Note: the PDK is modified. The flow below ran on IHP SG13G2 with a modified .lib file, in which the cells' delays, pin capacitances and power were randomly rescaled. The results are therefore not those of the original IHP SG13G2. The other PDK files (.lef, .gds, wire RC) are unchanged.

### config.mk
export PLATFORM = ihp-sg13g2
export DESIGN_NAME = uv_csr_trap
export DESIGN_NICKNAME = d
export VERILOG_FILES = /design/src/rtl/uv_csr_pkg.sv /design/src/rtl/uv_csr_cnt64.sv /design/src/rtl/uv_csr_trap.sv
export SDC_FILE = /design/constraint.sdc
export NUM_CORES = 1
export LEC_CHECK = 0
export ABC_AREA = 0
export BUFFER_PORTS_ARGS = -buffer_cell sg13g2_buf_1
export CAP_MARGIN = 20
export CORE_MARGIN = 20
export CORE_UTILIZATION = 55
export CTS_CLUSTER_SIZE = 5
export DETAILED_ROUTE_END_ITERATION = 10
export GPL_ROUTABILITY_DRIVEN = 0
export LIB_FILES = /design/modified/sg13g2_stdcell_typ_1p20V_25C.lib
export PLACE_DENSITY = 0.78
export SETUP_SLACK_MARGIN = 0.02
export SLEW_MARGIN = 20
export SYNTH_ARGS = -nofsm -noshare
export SYNTH_HDL_FRONTEND = slang
export SYNTH_HIERARCHICAL = 1
export SYNTH_SLANG_ARGS = --single-unit
### constraint.sdc
create_clock -name clk -period 2.7 [get_ports clk]
set_input_delay 0.135 -clock clk [delete_from_list [all_inputs] [get_ports clk]]
set_output_delay 0.135 -clock clk [all_outputs]
set_load 0.02 [all_outputs]
### src/rtl/uv_csr_pkg.sv
`default_nettype none
// ============================================================================
// Module  : uv_csr_pkg
// Purpose : Shared definitions for the machine-mode CSR file. Holds the CSR
//           address map, the mstatus / mie / mip bit positions, the mcause
//           field layout and a helper that packs mcause.
// Rev     : 1.0  initial release
// ============================================================================
package uv_csr_pkg;

    // CSR address map
    localparam logic [11:0] c_CSR_MSTATUS   = 12'h300;
    localparam logic [11:0] c_CSR_MISA      = 12'h301;
    localparam logic [11:0] c_CSR_MIE       = 12'h304;
    localparam logic [11:0] c_CSR_MTVEC     = 12'h305;
    localparam logic [11:0] c_CSR_MSCRATCH  = 12'h340;
    localparam logic [11:0] c_CSR_MEPC      = 12'h341;
    localparam logic [11:0] c_CSR_MCAUSE    = 12'h342;
    localparam logic [11:0] c_CSR_MTVAL     = 12'h343;
    localparam logic [11:0] c_CSR_MIP       = 12'h344;
    localparam logic [11:0] c_CSR_MCYCLE    = 12'hB00;
    localparam logic [11:0] c_CSR_MINSTRET  = 12'hB02;
    localparam logic [11:0] c_CSR_MCYCLEH   = 12'hB80;
    localparam logic [11:0] c_CSR_MINSTRETH = 12'hB82;
    localparam logic [11:0] c_CSR_MHARTID   = 12'hF14;

    // mstatus fields
    localparam int unsigned c_MSTATUS_MIE    = 3;
    localparam int unsigned c_MSTATUS_MPIE   = 7;
    localparam int unsigned c_MSTATUS_MPP_LO = 11;
    localparam int unsigned c_MSTATUS_MPP_HI = 12;
    localparam logic [1:0]  c_MPP_MACHINE    = 2'b11;

    // mie / mip bit positions (software / timer / external)
    localparam int unsigned c_IRQ_SFT = 3;
    localparam int unsigned c_IRQ_TMR = 7;
    localparam int unsigned c_IRQ_EXT = 11;

    // mcause layout
    localparam int unsigned c_MCAUSE_INT    = 31;
    localparam int unsigned c_MCAUSE_CODE_W = 4;

    // mcause is {interrupt flag, zeros, cause code}
    function automatic logic [31:0] mcause_pack(
        input logic                       is_int,
        input logic [c_MCAUSE_CODE_W-1:0] code
    );
        logic [31:0] v;
        v                        = '0;
        v[c_MCAUSE_INT]          = is_int;
        v[c_MCAUSE_CODE_W-1:0]   = code;
        return v;
    endfunction

endpackage
`default_nettype wire

### src/rtl/uv_csr_cnt64.sv
`default_nettype none
// ============================================================================
// Module  : uv_csr_cnt64
// Purpose : 64-bit free-running counter with an increment enable and
//           independent write strobes for the low and high 32-bit halves.
//           A write to either half suppresses the increment of the whole
//           counter in that cycle. Carry into the high half is immediate.
// Ports   : clk, rst_n   - clock, async active-low reset
//           i_inc        - count enable
//           i_wr_lo/hi   - replace low / high half with i_wdata
//           i_wdata      - write data
//           o_cnt        - current counter value
// Rev     : 1.0  initial release
// ============================================================================
module uv_csr_cnt64 (
    input  logic        clk,
    input  logic        rst_n,
    input  logic        i_inc,
    input  logic        i_wr_lo,
    input  logic        i_wr_hi,
    input  logic [31:0] i_wdata,
    output logic [63:0] o_cnt
);

    logic [63:0] r_cnt;

    always_ff @(posedge clk or negedge rst_n) begin
        if (!rst_n) begin
            r_cnt <= '0;
        end else if (i_wr_lo || i_wr_hi) begin
            if (i_wr_lo) r_cnt[31:0]  <= i_wdata;
            if (i_wr_hi) r_cnt[63:32] <= i_wdata;
        end else if (i_inc) begin
            // Natural 64-bit wrap from all-ones to zero.
            r_cnt <= r_cnt + 64'd1;
        end
    end

    assign o_cnt = r_cnt;

endmodule
`default_nettype wire

### src/rtl/uv_csr_trap.sv
`default_nettype none
// ============================================================================
// Module  : uv_csr_trap
// Purpose : Machine-mode CSR file. Consumes the commit stage's CSR write-back,
//           retire pulse and trap entry/exit, maintains the trap CSRs and the
//           mcycle/minstret counters, and returns mepc/mtvec/MIE/mie to the
//           commit stage. Provides a combinational read port to the decoder.
// Ports   : clk, rst_n                 - clock, async active-low reset
//           rd_idx/rd_data/rd_ill      - decoder read port
//           cm2cs_csr_*                - CSR write-back
//           cm2cs_instret              - retire pulse
//           cm2cs_trap_*               - trap entry / mret and trap payload
//           irq_ext/sft/tmr            - raw interrupt lines
//           cs2cm_*                    - status returned to commit
// Rev     : 1.0  initial release
// ============================================================================
module uv_csr_trap
    import uv_csr_pkg::*;
#(
    parameter int unsigned     XLEN      = 32,
    parameter logic [XLEN-1:0] MTVEC_RST = 32'h0000_0000,
    parameter logic [XLEN-1:0] HART_ID   = 32'h0000_0000,
    parameter logic [XLEN-1:0] MISA_VAL  = 32'h4000_0100
) (
    input  logic            clk,
    input  logic            rst_n,
    input  logic [11:0]     rd_idx,
    output logic [XLEN-1:0] rd_data,
    output logic            rd_ill,
    input  logic            cm2cs_csr_vld,
    input  logic [11:0]     cm2cs_csr_idx,
    input  logic [XLEN-1:0] cm2cs_csr_data,
    input  logic            cm2cs_instret,
    input  logic            cm2cs_trap_trig,
    input  logic            cm2cs_trap_exit,
    input  logic            cm2cs_trap_type,
    input  logic [3:0]      cm2cs_trap_code,
    input  logic [XLEN-1:0] cm2cs_trap_mepc,
    input  logic [XLEN-1:0] cm2cs_trap_info,
    input  logic            irq_ext,
    input  logic            irq_sft,
    input  logic            irq_tmr,
    output logic [XLEN-1:0] cs2cm_mepc,
    output logic [XLEN-1:0] cs2cm_mtvec,
    output logic            cs2cm_mstatus_mie,
    output logic            cs2cm_mie_meie,
    output logic            cs2cm_mie_msie,
    output logic            cs2cm_mie_mtie
);

    // mtvec bit 1 is always zero; reserved modes collapse onto the legal ones.
    localparam logic [31:0] c_MTVEC_RST_LEGAL = {MTVEC_RST[31:2], 1'b0, MTVEC_RST[0]};

    // ------------------------------------------------------------------
    // State
    // ------------------------------------------------------------------
    logic        r_mstatus_mie;
    logic        r_mstatus_mpie;
    logic        r_mie_msie;
    logic        r_mie_mtie;
    logic        r_mie_meie;
    logic        r_mip_msip;
    logic        r_mip_mtip;
    logic        r_mip_meip;
    logic [31:0] r_mtvec;
    logic [31:0] r_mscratch;
    logic [31:0] r_mepc;
    logic        r_mcause_int;
    logic [3:0]  r_mcause_code;
    logic [31:0] r_mtval;

    logic [63:0] w_mcycle;
    logic [63:0] w_minstret;

    // ------------------------------------------------------------------
    // Write decode. A trap entry or exit owns the trap CSRs for the cycle,
    // so a coincident write-back to them is dropped.
    // ------------------------------------------------------------------
    logic w_trap_evt;
    logic w_wr_mstatus, w_wr_mie, w_wr_mtvec, w_wr_mscratch;
    logic w_wr_mepc, w_wr_mcause, w_wr_mtval;
    logic w_wr_mcycle, w_wr_mcycleh, w_wr_minstret, w_wr_minstreth;

    assign w_trap_evt     = cm2cs_trap_trig || cm2cs_trap_exit;

    assign w_wr_mstatus   = cm2cs_csr_vld && (cm2cs_csr_idx == c_CSR_MSTATUS) && !w_trap_evt;
    assign w_wr_mepc      = cm2cs_csr_vld && (cm2cs_csr_idx == c_CSR_MEPC)    && !w_trap_evt;
    assign w_wr_mcause    = cm2cs_csr_vld && (cm2cs_csr_idx == c_CSR_MCAUSE)  && !w_trap_evt;
    assign w_wr_mtval     = cm2cs_csr_vld && (cm2cs_csr_idx == c_CSR_MTVAL)   && !w_trap_evt;
    assign w_wr_mie       = cm2cs_csr_vld && (cm2cs_csr_idx == c_CSR_MIE);
    assign w_wr_mtvec     = cm2cs_csr_vld && (cm2cs_csr_idx == c_CSR_MTVEC);
    assign w_wr_mscratch  = cm2cs_csr_vld && (cm2cs_csr_idx == c_CSR_MSCRATCH);
    assign w_wr_mcycle    = cm2cs_csr_vld && (cm2cs_csr_idx == c_CSR_MCYCLE);
    assign w_wr_mcycleh   = cm2cs_csr_vld && (cm2cs_csr_idx == c_CSR_MCYCLEH);
    assign w_wr_minstret  = cm2cs_csr_vld && (cm2cs_csr_idx == c_CSR_MINSTRET);
    assign w_wr_minstreth = cm2cs_csr_vld && (cm2cs_csr_idx == c_CSR_MINSTRETH);

    // ------------------------------------------------------------------
    // mstatus: trap entry beats mret, both beat a CSR write.
    // ------------------------------------------------------------------
    always_ff @(posedge clk or negedge rst_n) begin
        if (!rst_n) begin
            r_mstatus_mie  <= 1'b0;
            r_mstatus_mpie <= 1'b0;
        end else if (cm2cs_trap_trig) begin
            r_mstatus_mpie <= r_mstatus_mie;
            r_mstatus_mie  <= 1'b0;
        end else if (cm2cs_trap_exit) begin
            r_mstatus_mie  <= r_mstatus_mpie;
            r_mstatus_mpie <= 1'b1;
        end else if (w_wr_mstatus) begin
            r_mstatus_mie  <= cm2cs_csr_data[c_MSTATUS_MIE];
            r_mstatus_mpie <= cm2cs_csr_data[c_MSTATUS_MPIE];
        end
    end

    // ------------------------------------------------------------------
    // Trap payload registers: mepc / mcause / mtval
    // ------------------------------------------------------------------
    always_ff @(posedge clk or negedge rst_n) begin
        if (!rst_n) begin
            r_mepc        <= '0;
            r_mcause_int  <= 1'b0;
            r_mcause_code <= '0;
            r_mtval       <= '0;
        end else if (cm2cs_trap_trig) begin
            r_mepc        <= cm2cs_trap_mepc & ~32'h3;
            r_mcause_int  <= cm2cs_trap_type;
            r_mcause_code <= cm2cs_trap_code;
            // Interrupts carry no faulting value.
            r_mtval       <= cm2cs_trap_type ? 32'h0 : cm2cs_trap_info;
        end else begin
            if (w_wr_mepc) begin
                r_mepc <= cm2cs_csr_data & ~32'h3;
            end
            if (w_wr_mcause) begin
                r_mcause_int  <= cm2cs_csr_data[c_MCAUSE_INT];
                r_mcause_code <= cm2cs_csr_data[c_MCAUSE_CODE_W-1:0];
            end
            if (w_wr_mtval) begin
                r_mtval <= cm2cs_csr_data;
            end
        end
    end

    // ------------------------------------------------------------------
    // Plain writable CSRs and the interrupt-pending sampler
    // ------------------------------------------------------------------
    always_ff @(posedge clk or negedge rst_n) begin
        if (!rst_n) begin
            r_mie_msie <= 1'b0;
            r_mie_mtie <= 1'b0;
            r_mie_meie <= 1'b0;
            r_mtvec    <= c_MTVEC_RST_LEGAL;
            r_mscratch <= '0;
            r_mip_msip <= 1'b0;
            r_mip_mtip <= 1'b0;
            r_mip_meip <= 1'b0;
        end else begin
            if (w_wr_mie) begin
                r_mie_msie <= cm2cs_csr_data[c_IRQ_SFT];
                r_mie_mtie <= cm2cs_csr_data[c_IRQ_TMR];
                r_mie_meie <= cm2cs_csr_data[c_IRQ_EXT];
            end
            if (w_wr_mtvec) begin
                r_mtvec <= {cm2cs_csr_data[31:2], 1'b0, cm2cs_csr_data[0]};
            end
            if (w_wr_mscratch) begin
                r_mscratch <= cm2cs_csr_data;
            end
            r_mip_msip <= irq_sft;
            r_mip_mtip <= irq_tmr;
            r_mip_meip <= irq_ext;
        end
    end

    // ------------------------------------------------------------------
    // Counters
    // ------------------------------------------------------------------
    uv_csr_cnt64 u_mcycle (
        .clk     (clk),
        .rst_n   (rst_n),
        .i_inc   (1'b1),
        .i_wr_lo (w_wr_mcycle),
        .i_wr_hi (w_wr_mcycleh),
        .i_wdata (cm2cs_csr_data),
        .o_cnt   (w_mcycle)
    );

    uv_csr_cnt64 u_minstret (
        .clk     (clk),
        .rst_n   (rst_n),
        .i_inc   (cm2cs_instret),
        .i_wr_lo (w_wr_minstret),
        .i_wr_hi (w_wr_minstreth),
        .i_wdata (cm2cs_csr_data),
        .o_cnt   (w_minstret)
    );

    // ------------------------------------------------------------------
    // Combinational read port (shows the pre-update value)
    // ------------------------------------------------------------------
    logic [31:0] w_rd_data;
    logic        w_rd_ill;

    always_comb begin
        w_rd_data = '0;
        w_rd_ill  = 1'b0;
        case (rd_idx)
            c_CSR_MSTATUS: begin
                w_rd_data[c_MSTATUS_MIE]                     = r_mstatus_mie;
                w_rd_data[c_MSTATUS_MPIE]                    = r_mstatus_mpie;
                w_rd_data[c_MSTATUS_MPP_HI:c_MSTATUS_MPP_LO] = c_MPP_MACHINE;
            end
            c_CSR_MISA:      w_rd_data = MISA_VAL;
            c_CSR_MIE: begin
                w_rd_data[c_IRQ_SFT] = r_mie_msie;
                w_rd_data[c_IRQ_TMR] = r_mie_mtie;
                w_rd_data[c_IRQ_EXT] = r_mie_meie;
            end
            c_CSR_MTVEC:     w_rd_data = r_mtvec;
            c_CSR_MSCRATCH:  w_rd_data = r_mscratch;
            c_CSR_MEPC:      w_rd_data = r_mepc;
            c_CSR_MCAUSE:    w_rd_data = mcause_pack(r_mcause_int, r_mcause_code);
            c_CSR_MTVAL:     w_rd_data = r_mtval;
            c_CSR_MIP: begin
                w_rd_data[c_IRQ_SFT] = r_mip_msip;
                w_rd_data[c_IRQ_TMR] = r_mip_mtip;
                w_rd_data[c_IRQ_EXT] = r_mip_meip;
            end
            c_CSR_MCYCLE:    w_rd_data = w_mcycle[31:0];
            c_CSR_MCYCLEH:   w_rd_data = w_mcycle[63:32];
            c_CSR_MINSTRET:  w_rd_data = w_minstret[31:0];
            c_CSR_MINSTRETH: w_rd_data = w_minstret[63:32];
            c_CSR_MHARTID:   w_rd_data = HART_ID;
            default:         w_rd_ill  = 1'b1;
        endcase
    end

    assign rd_data           = w_rd_data;
    assign rd_ill            = w_rd_ill;

    assign cs2cm_mepc        = r_mepc;
    assign cs2cm_mtvec       = r_mtvec;
    assign cs2cm_mstatus_mie = r_mstatus_mie;
    assign cs2cm_mie_meie    = r_mie_meie;
    assign cs2cm_mie_msie    = r_mie_msie;
    assign cs2cm_mie_mtie    = r_mie_mtie;

endmodule
`default_nettype wire
### ihp-sg13g2_excerpts/config.mk
# Excerpt of ihp-sg13g2/config.mk
# A value set with ?= is a default, which the design's own settings replace.
export DONT_USE_CELLS += \
sg13g2_lgcp_1 \
sg13g2_sighold \
sg13g2_slgcp_1 \
sg13g2_dfrbp_2
export IO_PLACER_V ?= Metal2
export IO_PLACER_H ?= Metal3
export MIN_ROUTING_LAYER    ?= Metal2
export MAX_ROUTING_LAYER    ?= Metal5
### ihp-sg13g2_excerpts/tech.lef
# Excerpt of ihp-sg13g2/lef/sg13g2_tech.lef
LAYER Metal2
  TYPE ROUTING ;
  DIRECTION VERTICAL ;
  PITCH 0.48 ;
  WIDTH 0.20 ;
END Metal2
LAYER Metal3
  TYPE ROUTING ;
  DIRECTION HORIZONTAL ;
  PITCH 0.42 ;
  WIDTH 0.20 ;
END Metal3
LAYER Metal4
  TYPE ROUTING ;
  DIRECTION VERTICAL ;
  PITCH 0.48 ;
  WIDTH 0.20 ;
END Metal4
LAYER Metal5
  TYPE ROUTING ;
  DIRECTION HORIZONTAL ;
  PITCH 0.42 ;
  WIDTH 0.20 ;
END Metal5
# Excerpt of ihp-sg13g2/lef/sg13g2_stdcell.lef
SITE CoreSite
  CLASS CORE ;
  SIZE 0.48 BY 3.78 ;
END CoreSite
### ihp-sg13g2_excerpts/setRC.tcl
# Excerpt of ihp-sg13g2/setRC.tcl
# kohm/um and pF/um, for estimates until the routed wires are extracted.
set_layer_rc -layer Metal2 -resistance 2.53519E-03 -capacitance 1.69121E-04
set_layer_rc -layer Metal3 -resistance 1.54329E-03 -capacitance 1.82832E-04
set_layer_rc -layer Metal4 -resistance 6.31424E-04 -capacitance 1.66454E-04
set_layer_rc -layer Metal5 -resistance 6.84051E-04 -capacitance 8.57431E-05
set_wire_rc -signal -resistance 2.07259E-03 -capacitance 1.73072E-04
set_wire_rc -clock -resistance 2.48603E-03 -capacitance 1.44812E-04
### ihp-sg13g2_excerpts/modified/cells.lib
/* modified .lib (not the original values) */
/* Excerpt of the modified library that the flow read. Cells: for some kinds of gate, the type with
   the most total area after synthesis. It also covers part of the worst setup path after layout.
   Delay tables are given for some arcs of that path, cut to the rows and columns near its slews and
   loads. Of an arc's conditions, only those that set its delay on the path are kept. The other
   tables are samples, cut to their first index points. Other cells, attributes and tables are
   omitted. */
/* /design/modified/sg13g2_stdcell_typ_1p20V_25C.lib (modified) */
library (sg13g2_stdcell_typ_1p20V_25C) {
  delay_model : table_lookup;
  capacitive_load_unit (1,pf);
  leakage_power_unit : "1pW";
  time_unit : "1ns";
  voltage_unit : "1V";
  input_threshold_pct_fall : 50;
  input_threshold_pct_rise : 50;
  nom_voltage : 1.2;
  output_threshold_pct_fall : 50;
  output_threshold_pct_rise : 50;
  slew_lower_threshold_pct_fall : 20;
  slew_lower_threshold_pct_rise : 20;
  slew_upper_threshold_pct_fall : 80;
  slew_upper_threshold_pct_rise : 80;
  power_lut_template (POWER_7x7ds1) {
    variable_1 : input_transition_time;
    variable_2 : total_output_net_capacitance;
  }
  lu_table_template (TIMING_DELAY_7x7ds1) {
    variable_1 : input_net_transition;
    variable_2 : total_output_net_capacitance;
  }
  power_lut_template (passive_POWER_7x1ds1) {
    variable_1 : input_transition_time;
  }
  cell (sg13g2_a22oi_1) {
    area : 10.8486;
    cell_leakage_power : 290.228;
    pin (Y) {
      direction : "output";
      function : "!((A1*A2)+(B1*B2))";
      max_capacitance : 0.3;
      timing () {
        related_pin : "A1";
        timing_sense : negative_unate;
        timing_type : combinational;
        cell_rise (TIMING_DELAY_7x7ds1) {
          index_1 ("0.0186, 0.0966, 0.174");
          index_2 ("0.001, 0.0234, 0.039");
          values ( \
            "0.098417, 0.337701, 0.501849", \
            "0.149291, 0.398318, 0.563144", \
            "0.179544, 0.448774, 0.615074" \
          );
        }
      }
      internal_power () {
        related_pin : "B2";
        rise_power (POWER_7x7ds1) {
          index_1 ("0.0186, 0.0966");
          index_2 ("0.001, 0.0234, 0.039");
          values ( \
            "0.00335219, 0.00366873, 0.00365345", \
            "0.00300915, 0.00337582, 0.00345408" \
          );
        }
      }
    }
    pin (A1) {
      direction : "input";
      capacitance : 0.00273118;
    }
    pin (A2) {
      direction : "input";
      capacitance : 0.00272421;
    }
    pin (B1) {
      direction : "input";
      capacitance : 0.00267333;
    }
    pin (B2) {
      direction : "input";
      capacitance : 0.00265354;
    }
  }
  cell (sg13g2_and4_1) {
    area : 14.5152;
    cell_leakage_power : 150.39;
    pin (X) {
      direction : "output";
      function : "(A*B*C*D)";
      max_capacitance : 0.3;
      timing () {
        related_pin : "A";
        timing_sense : positive_unate;
        timing_type : combinational;
        cell_rise (TIMING_DELAY_7x7ds1) {
          index_1 ("0.0186, 0.0966, 0.174");
          index_2 ("0.001, 0.0234");
          values ( \
            "0.13085, 0.226147", \
            "0.165439, 0.261525", \
            "0.193689, 0.290829" \
          );
        }
      }
    }
    pin (A) {
      direction : "input";
      capacitance : 0.00279633;
    }
    pin (B) {
      direction : "input";
      capacitance : 0.00294503;
    }
    pin (C) {
      direction : "input";
      capacitance : 0.0029396;
    }
    pin (D) {
      direction : "input";
      capacitance : 0.002949;
    }
  }
  cell (sg13g2_buf_1) {
    area : 7.2576;
    cell_leakage_power : 158.856;
    pin (X) {
      direction : "output";
      function : "A";
      max_capacitance : 0.3;
      timing () {
        related_pin : "A";
        timing_sense : positive_unate;
        timing_type : combinational;
        cell_rise (TIMING_DELAY_7x7ds1) {
          index_1 ("0.0966, 0.174");
          index_2 ("0.001, 0.0234, 0.039");
          values ( \
            "0.109526, 0.196981, 0.254595", \
            "0.137, 0.225428, 0.282933" \
          );
        }
      }
    }
    pin (A) {
      direction : "input";
      capacitance : 0.00217285;
    }
  }
  cell (sg13g2_dfrbpq_1) {
    area : 48.9888;
    cell_leakage_power : 525.831;
    pin (Q) {
      direction : "output";
      function : "IQ";
      max_capacitance : 0.3;
      timing () {
        related_pin : "CLK";
        timing_sense : non_unate;
        timing_type : rising_edge;
        cell_rise (TIMING_DELAY_7x7ds1) {
          index_1 ("0.0186, 0.0966");
          index_2 ("0.0234, 0.039");
          values ( \
            "0.323472, 0.386713", \
            "0.379165, 0.442576" \
          );
        }
      }
    }
    pin (CLK) {
      direction : "input";
      capacitance : 0.00246502;
      internal_power () {
        rise_power (passive_POWER_7x1ds1) {
          index_1 ("0.0186, 0.0966");
          values ( \
            "0.0175644, 0.0169502" \
          );
        }
      }
    }
    pin (D) {
      direction : "input";
      capacitance : 0.00126346;
    }
    pin (RESET_B) {
      direction : "input";
      capacitance : 0.00452713;
    }
    ff (IQ,IQN) {
      clear : "RESET_B'";
      clocked_on : "CLK";
      next_state : "D";
    }
  }
  cell (sg13g2_inv_1) {
    area : 5.4432;
    cell_leakage_power : 119.706;
    pin (Y) {
      direction : "output";
      function : "!(A)";
      max_capacitance : 0.3;
      timing () {
        related_pin : "A";
        timing_sense : negative_unate;
        timing_type : combinational;
        cell_rise (TIMING_DELAY_7x7ds1) {
          index_1 ("0.0186, 0.0966, 0.174");
          index_2 ("0.001, 0.0234, 0.039");
          values ( \
            "0.037839, 0.15621, 0.235772", \
            "0.0732935, 0.234377, 0.317109", \
            "0.0910051, 0.296295, 0.388676" \
          );
        }
      }
    }
    pin (A) {
      direction : "input";
      capacitance : 0.00324022;
    }
  }
  cell (sg13g2_mux2_1) {
    area : 18.144;
    cell_leakage_power : 290.68;
    pin (X) {
      direction : "output";
      function : "(!S*A0)+(S*A1)";
      max_capacitance : 0.3;
      timing () {
        related_pin : "A0";
        timing_sense : positive_unate;
        timing_type : combinational;
        cell_rise (TIMING_DELAY_7x7ds1) {
          index_1 ("0.0186, 0.0966, 0.174");
          index_2 ("0.001, 0.0234, 0.039");
          values ( \
            "0.109645, 0.207655, 0.269261", \
            "0.158932, 0.257404, 0.319144", \
            "0.192472, 0.292183, 0.354121" \
          );
        }
      }
      internal_power () {
        related_pin : "S";
        rise_power (POWER_7x7ds1) {
          index_1 ("0.0186, 0.0966, 0.174");
          index_2 ("0.001, 0.0234");
          values ( \
            "0.0127982, 0.0133349", \
            "0.0126695, 0.0131789", \
            "0.0126255, 0.0130351" \
          );
        }
      }
    }
    pin (A0) {
      direction : "input";
      capacitance : 0.00244688;
    }
    pin (A1) {
      direction : "input";
      capacitance : 0.00253846;
    }
    pin (S) {
      direction : "input";
      capacitance : 0.00444427;
    }
  }
  cell (sg13g2_nand4_1) {
    area : 10.8864;
    cell_leakage_power : 165.745;
    pin (Y) {
      direction : "output";
      function : "!(A*B*C*D)";
      max_capacitance : 0.3;
      timing () {
        related_pin : "B";
        timing_sense : negative_unate;
        timing_type : combinational;
        cell_fall (TIMING_DELAY_7x7ds1) {
          index_1 ("0.0186, 0.0966, 0.174, 0.3294");
          index_2 ("0.001, 0.0234, 0.039");
          values ( \
            "0.0997125, 0.348877, 0.520145", \
            "0.135946, 0.393715, 0.565823", \
            "0.16175, 0.436233, 0.609606", \
            "0.199035, 0.513559, 0.694169" \
          );
        }
      }
    }
    pin (A) {
      direction : "input";
      capacitance : 0.00338782;
    }
    pin (B) {
      direction : "input";
      capacitance : 0.0035522;
    }
    pin (C) {
      direction : "input";
      capacitance : 0.0035743;
    }
    pin (D) {
      direction : "input";
      capacitance : 0.00353922;
    }
  }
  cell (sg13g2_nor3_1) {
    area : 9.072;
    cell_leakage_power : 136.921;
    pin (Y) {
      direction : "output";
      function : "!(A+B+C)";
      max_capacitance : 0.3;
    }
    pin (A) {
      direction : "input";
      capacitance : 0.00270988;
    }
    pin (B) {
      direction : "input";
      capacitance : 0.00272003;
    }
    pin (C) {
      direction : "input";
      capacitance : 0.00260888;
    }
  }
  cell (sg13g2_nor4_2) {
    area : 21.7728;
    pin (Y) {
      direction : "output";
      function : "!(A+B+C+D)";
      max_capacitance : 0.6;
      timing () {
        related_pin : "A";
        timing_sense : negative_unate;
        timing_type : combinational;
        cell_rise (TIMING_DELAY_7x7ds1) {
          index_1 ("0.0966, 0.174, 0.3294");
          index_2 ("0.001, 0.0468, 0.078");
          values ( \
            "0.210456, 0.634665, 0.919629", \
            "0.236104, 0.664747, 0.950035", \
            "0.270943, 0.7176, 1.00382" \
          );
        }
      }
    }
    pin (A) {
      direction : "input";
      capacitance : 0.00518299;
    }
    pin (B) {
      direction : "input";
      capacitance : 0.00514544;
    }
    pin (C) {
      direction : "input";
      capacitance : 0.00510485;
    }
    pin (D) {
      direction : "input";
      capacitance : 0.00498057;
    }
  }
  cell (sg13g2_o21ai_1) {
    area : 9.072;
    cell_leakage_power : 154.501;
    pin (Y) {
      direction : "output";
      function : "!((A1+A2)*B1)";
      max_capacitance : 0.3;
      timing () {
        related_pin : "A2";
        timing_sense : negative_unate;
        timing_type : combinational;
        cell_rise (TIMING_DELAY_7x7ds1) {
          index_1 ("0.0186, 0.0966, 0.174");
          index_2 ("0.001, 0.0234");
          values ( \
            "0.0725199, 0.268291", \
            "0.108993, 0.31247", \
            "0.134592, 0.355626" \
          );
        }
      }
    }
    pin (A1) {
      direction : "input";
      capacitance : 0.0030344;
    }
    pin (A2) {
      direction : "input";
      capacitance : 0.00300654;
    }
    pin (B1) {
      direction : "input";
      capacitance : 0.00288867;
    }
  }
  cell (sg13g2_or2_1) {
    area : 9.072;
    cell_leakage_power : 128.682;
    pin (X) {
      direction : "output";
      function : "(A+B)";
      max_capacitance : 0.3;
      timing () {
        related_pin : "A";
        timing_sense : positive_unate;
        timing_type : combinational;
        cell_rise (TIMING_DELAY_7x7ds1) {
          index_1 ("0.0186, 0.0966");
          index_2 ("0.001, 0.0234, 0.039");
          values ( \
            "0.064258, 0.139469, 0.188982", \
            "0.106625, 0.182432, 0.232006" \
          );
        }
      }
    }
    pin (A) {
      direction : "input";
      capacitance : 0.00283906;
    }
    pin (B) {
      direction : "input";
      capacitance : 0.00264169;
    }
  }
  cell (sg13g2_tiehi) {
    area : 7.2576;
    cell_leakage_power : 72.002;
    pin (L_HI) {
      direction : "output";
      function : "1";
    }
  }
  cell (sg13g2_xor2_1) {
    area : 14.5152;
    cell_leakage_power : 266.136;
    pin (X) {
      direction : "output";
      function : "(A^B)";
      max_capacitance : 0.3;
      timing () {
        related_pin : "B";
        timing_sense : positive_unate;
        timing_type : combinational;
        when : "!A";
        cell_fall (TIMING_DELAY_7x7ds1) {
          index_1 ("0.174, 0.3294, 0.6408");
          index_2 ("0.001, 0.0234, 0.039");
          values ( \
            "0.220164, 0.325641, 0.384904", \
            "0.269886, 0.38051, 0.439885", \
            "0.335384, 0.457261, 0.517824" \
          );
        }
      }
    }
    pin (A) {
      direction : "input";
      capacitance : 0.00620489;
    }
    pin (B) {
      direction : "input";
      capacitance : 0.00554646;
    }
  }
}
(results with the modified .lib)
### Cells and area after synthesis, for the excerpt's cell types

Cells by type:

| library cell | number | total area (µm²) |
|---|---|---|
| dfrbpq_1 | 266 | 13031.0 |
| mux2_1 | 222 | 4028.0 |
| a22oi_1 | 116 | 1258.4 |
| nand4_1 | 87 | 947.1 |
| o21ai_1 | 83 | 753.0 |
| nor3_1 | 72 | 653.2 |
| buf_1 | 73 | 529.8 |
| or2_1 | 45 | 408.2 |
| inv_1 | 66 | 359.3 |
| and4_1 | 23 | 333.8 |
| nor4_2 | 14 | 304.8 |
| xor2_1 | 16 | 232.2 |
| tiehi | 1 | 7.3 |
| other types (24) | 723 | 7373.7 |
| total | 1807 | 30219.9 |

### Worst setup path after layout, arc by arc

With extracted wires. A load is pins plus wire; the timer also models wire resistance, so a delay can differ from the table's value at that load.

| launch | value |
|---|---|
| path type | register to register |
| launch clock arrival | 0.4511 ns |

Arc by arc:

| library cell | timing arc | transitions | input wire delay (ns) | input slew (ns) | load (pF) | cell delay (ns) |
|---|---|---|---|---|---|---|
| dfrbpq_1 | CLK->Q | rise->rise | 0.0000 | 0.0306 | 0.0341 | 0.3752 |
| nand4_1 | B->Y | rise->fall | 0.0002 | 0.2095 | 0.0149 | 0.3459 |
| nor4_2 | A->Y | fall->rise | 0.0003 | 0.2899 | 0.0074 | 0.3240 |
| buf_2 | A->X | rise->rise | 0.0001 | 0.2237 | 0.0425 | 0.2582 |
| buf_1 | A->X | rise->rise | 0.0010 | 0.1302 | 0.0331 | 0.2449 |
| buf_2 | A->X | rise->rise | 0.0002 | 0.1858 | 0.0433 | 0.2475 |
| nand4_1 | B->Y | rise->fall | 0.0001 | 0.1308 | 0.0094 | 0.2467 |
| xor2_1 | B->X | fall->fall | 0.0002 | 0.2188 | 0.0053 | 0.2552 |
| o21ai_1 | A2->Y | fall->rise | 0.0000 | 0.1371 | 0.0027 | 0.1381 |

| end of the path | value |
|---|---|
| arrival | 2.8889 ns |
| data required time | 2.9518 ns |
| slack | 0.0629 ns |

(results with the modified .lib)
==> qor.yml <==
outcome:
  outcome: "completed"
timing:
  layout_setup_ws_ns: 0.0629
  finClkSkew_ns: 0.0209
  finalHoldViolCount: 0
  slew_headroom: 0.762
  post-route-period-util: 0.977
  fmax_mhz: 379
  drv_slew: 0
  setup_viol: 0
  worst_pin_slew_ns: 0.597
  period_needed_ns: 2.64
  drv_fanout: 0
  tns_ns: 0
die:
  die-area_um2: 75300
  die_w_um: 274
  core_area_um2: 54000
  start_util: 0.560
  fp-row-count: 61
  io_pins: 235
  die_h_um: 274
  taps: 0
power:
  p_int_uw: 13300
  seqPwrFrac: 0.591
  swShare: 0.137
  ir_drop_v: 0.00943
  pwr-share-clk: 0.339
  comb_power_share: 0.071
  leakagePower_uw: 1.76
  total_power_uw: 15400
  power_density_nw_per_um2: 423
  switching_power_uw: 2110
setup_path:
  crit_required_ns: 2.95
  reg2reg_from: "u_mcycle/o_cnt[3]$_DFFE_PN0P_"
  ff2ff_setup_slack_ns: 0.06
  r2r_end: "u_mcycle/o_cnt[28]$_DFFE_PN0P_"
  end_kind: "flop"
  cp_max_fo: 8
  critPathLaunchType: "flop"
  rr_worst_depth: 8
  crit_type: "flop to flop"
  cp_data_arrival_time_ns: 2.89
detailed_routing:
  viasPerCell: 7.49
  drt_iter0_drc: 1626
  dr.pass1.iters: 5
  ant_nets: 0
  routed_wl_um: 89700
  wire_per_inst_um: 38.3
  drc: 0
  num_vias: 17500
placement:
  place_ws_ns: -0.0308
  portBuffers: 229
  dp_hpwl_um: 69600
logic_synthesis:
  synth.distinct_cells: 37
  syn_area_um2: 30200
  synth_cells: 1807
  ys_seq_elements: 266
  yosys_warnings: 5
  synthFlopType: "dfrbpq_1"
  synth.yosys.seq_area_share: 0.431
  syn_avg_cell_area_um2: 16.7
global_routing:
  grt_overflow: 0
  grt_pass1_vias: 16500
  grt_pass1_wl_um: 130000
  antenna_found_initial: 0
  grt_use_total: 0.150
  grt_start_max_net_pins: 9
layout:
  area_growth_pct: 20.7
  fill_cells: 2453
  layout_commonest_cell: "buf_1"
  diodes: 0
  fin_nets: 2472
  mostFrequentLayoutCells: "buf_1 (508), dfrbpq_1 (263), mux2_1 (222), nand2_1 (121), a22oi_1 (116)"
  drive_above_1_share: 0.0688
clock_network:
  cts-root-buf: "buf_8"
  cts_buffer_depth: 3
  htree_levels: 3
  cts.sinks: 266
  clk_pin_slew_worst_paths_ns: 0.03
  cts_buffers: 63
  clk_latency_ns: 0.47
  cts_tree: "built"
run:
  maxCapViolCount: 0
worst_hold_path:
  min_path_type: "primary input to flop"
  holdPathStages: 3
  min_to: "u_mcycle/o_cnt[2]$_DFFE_PN0P_"
  holdCritStartpoint: "cm2cs_csr_data[2]"
==> stage by stage <==
| step | cells | instance area (um^2) | hold WS, ns | utilization |
|---|---|---|---|---|
| after detailed placement | 2225 | 33000 | 0.253 | 0.610 |
| final | 2340 | 36500 | 0.0984 | 0.675 |
| after global placement | 2225 | 33000 | 0.254 | 0.610 |
| after floorplan | 1812 | 30300 | 0.182 | - |
| after global routing | 2340 | 36500 | 0.0615 | 0.675 |
| after CTS | 2329 | 36400 | 0.0112 | 0.673 |
==> cells in the mapped netlist (23+ instances only) <==
master | number | area, um^2
a21o_1 | 39 | 495
a21oi_1 | 66 | 599
a221oi_1 | 39 | 566
a22oi_1 | 116 | 1260
and2_1 | 30 | 272
and4_1 | 23 | 334
buf_1 | 73 | 530
buf_2 | 29 | 263
dfrbpq_1 | 266 | 13000
inv_1 | 66 | 359
mux2_1 | 222 | 4030
nand2_1 | 121 | 878
nand2b_1 | 42 | 381
nand3_1 | 63 | 572
nand4_1 | 87 | 947
nor2_1 | 77 | 559
nor2b_1 | 69 | 626
nor3_1 | 72 | 653
nor4_1 | 31 | 337
o21ai_1 | 83 | 753
or2_1 | 45 | 408
==> state kept, by name, summed over array words and instances (netlist names), 4 cells and up <==
signal	flops
u_mcycle/o_cnt	64
cs2cm_mtvec	31
cs2cm_mepc	30
u_minstret/o_cnt	64
r_mscratch	32
r_mcause_code	4
r_mtval	32
==> power by group through the flow <==
stage / Combinational [uW] / Clock (uW) / Sequential, uW
5_1_grt: 1150 / 5340 / 9120
4_1_cts: 1050 / 5170 / 9100
2_1_floorplan: 566 / 0 / 9170
3_3_place_gp: 975 / 0 / 9170
3_5_place_dp: 1000 / 0 / 9180
6_report: 1090 / 5220 / 9110
==> how the worst max path moves through the flow <==
stage                                  start                             end  slack (ns)  cells past startpoint
2_1_floorplan               cm2cs_csr_idx[2]  u_mcycle/o_cnt[30]$_DFFE_PN0P_        0.47                     10
3_3_place_gp                       rd_idx[5]                     rd_data[15]        0.08                      9
3_5_place_dp                cm2cs_csr_idx[2]  u_mcycle/o_cnt[40]$_DFFE_PN0P_       -0.03                     12
4_1_cts        u_mcycle/o_cnt[3]$_DFFE_PN0P_  u_mcycle/o_cnt[28]$_DFFE_PN0P_        0.02                      8
5_1_grt                            rd_idx[5]                     rd_data[26]       -0.03                     10
6_report       u_mcycle/o_cnt[3]$_DFFE_PN0P_  u_mcycle/o_cnt[28]$_DFFE_PN0P_        0.06                      8
==> final cells by class <==
| class | instances | area, um^2 | area share |
|---|---|---|---|
| multi-input cells | 1329 | 15200 | 0.417 |
| flip-flops and latches | 266 | 13000 | 0.357 |
| repair buffers | 605 | 5020 | 0.138 |
| clock buffers | 67 | 2790 | 0.0764 |
| inverters | 66 | 359 | 0.00985 |
| tie cells | 7 | 50.8 | 0.00139 |
==> metal layers <==
layer	routed length, um	track usage	part of all wire	up-vias
Metal1	-	-	-	7896
Metal2	40100	0.355	0.45	8375
Metal3	40600	0.242	0.45	1220
Metal4	8550	0.0170	0.095	45
Metal5	444	0	0.0049	-
==> cells by family after synthesis <==
kind of cell,after synthesis,synth area share
other cells,2,0.000480
mux,222,0.133
xor+xnor,30,0.0144
simple gates,734,0.234
flops,266,0.431
buf+inv,210,0.0650
compound gates,343,0.121
==> worst max-delay path: stages (launching register included) <==
cell and delay (ns):
dfrbpq_1 0.38, nand4_1 0.35, nor4_2 0.32, buf_2 0.26, buf_1 0.24, buf_2 0.25, nand4_1 0.25, xor2_1 0.26
o21ai_1 0.14
==> repair_timing <==
action | in CTS | in global routing
gates cloned | 0 | 0
pin swaps | 1 | 6
setup buffers | 0 | 10
endpoints found under the setup margin | 2 | 45
endpoints found under the hold margin | 37 | 1
resized for setup | 1 | 10
hold buffers | 37 | 1
(Power assumes the default switching activity.)
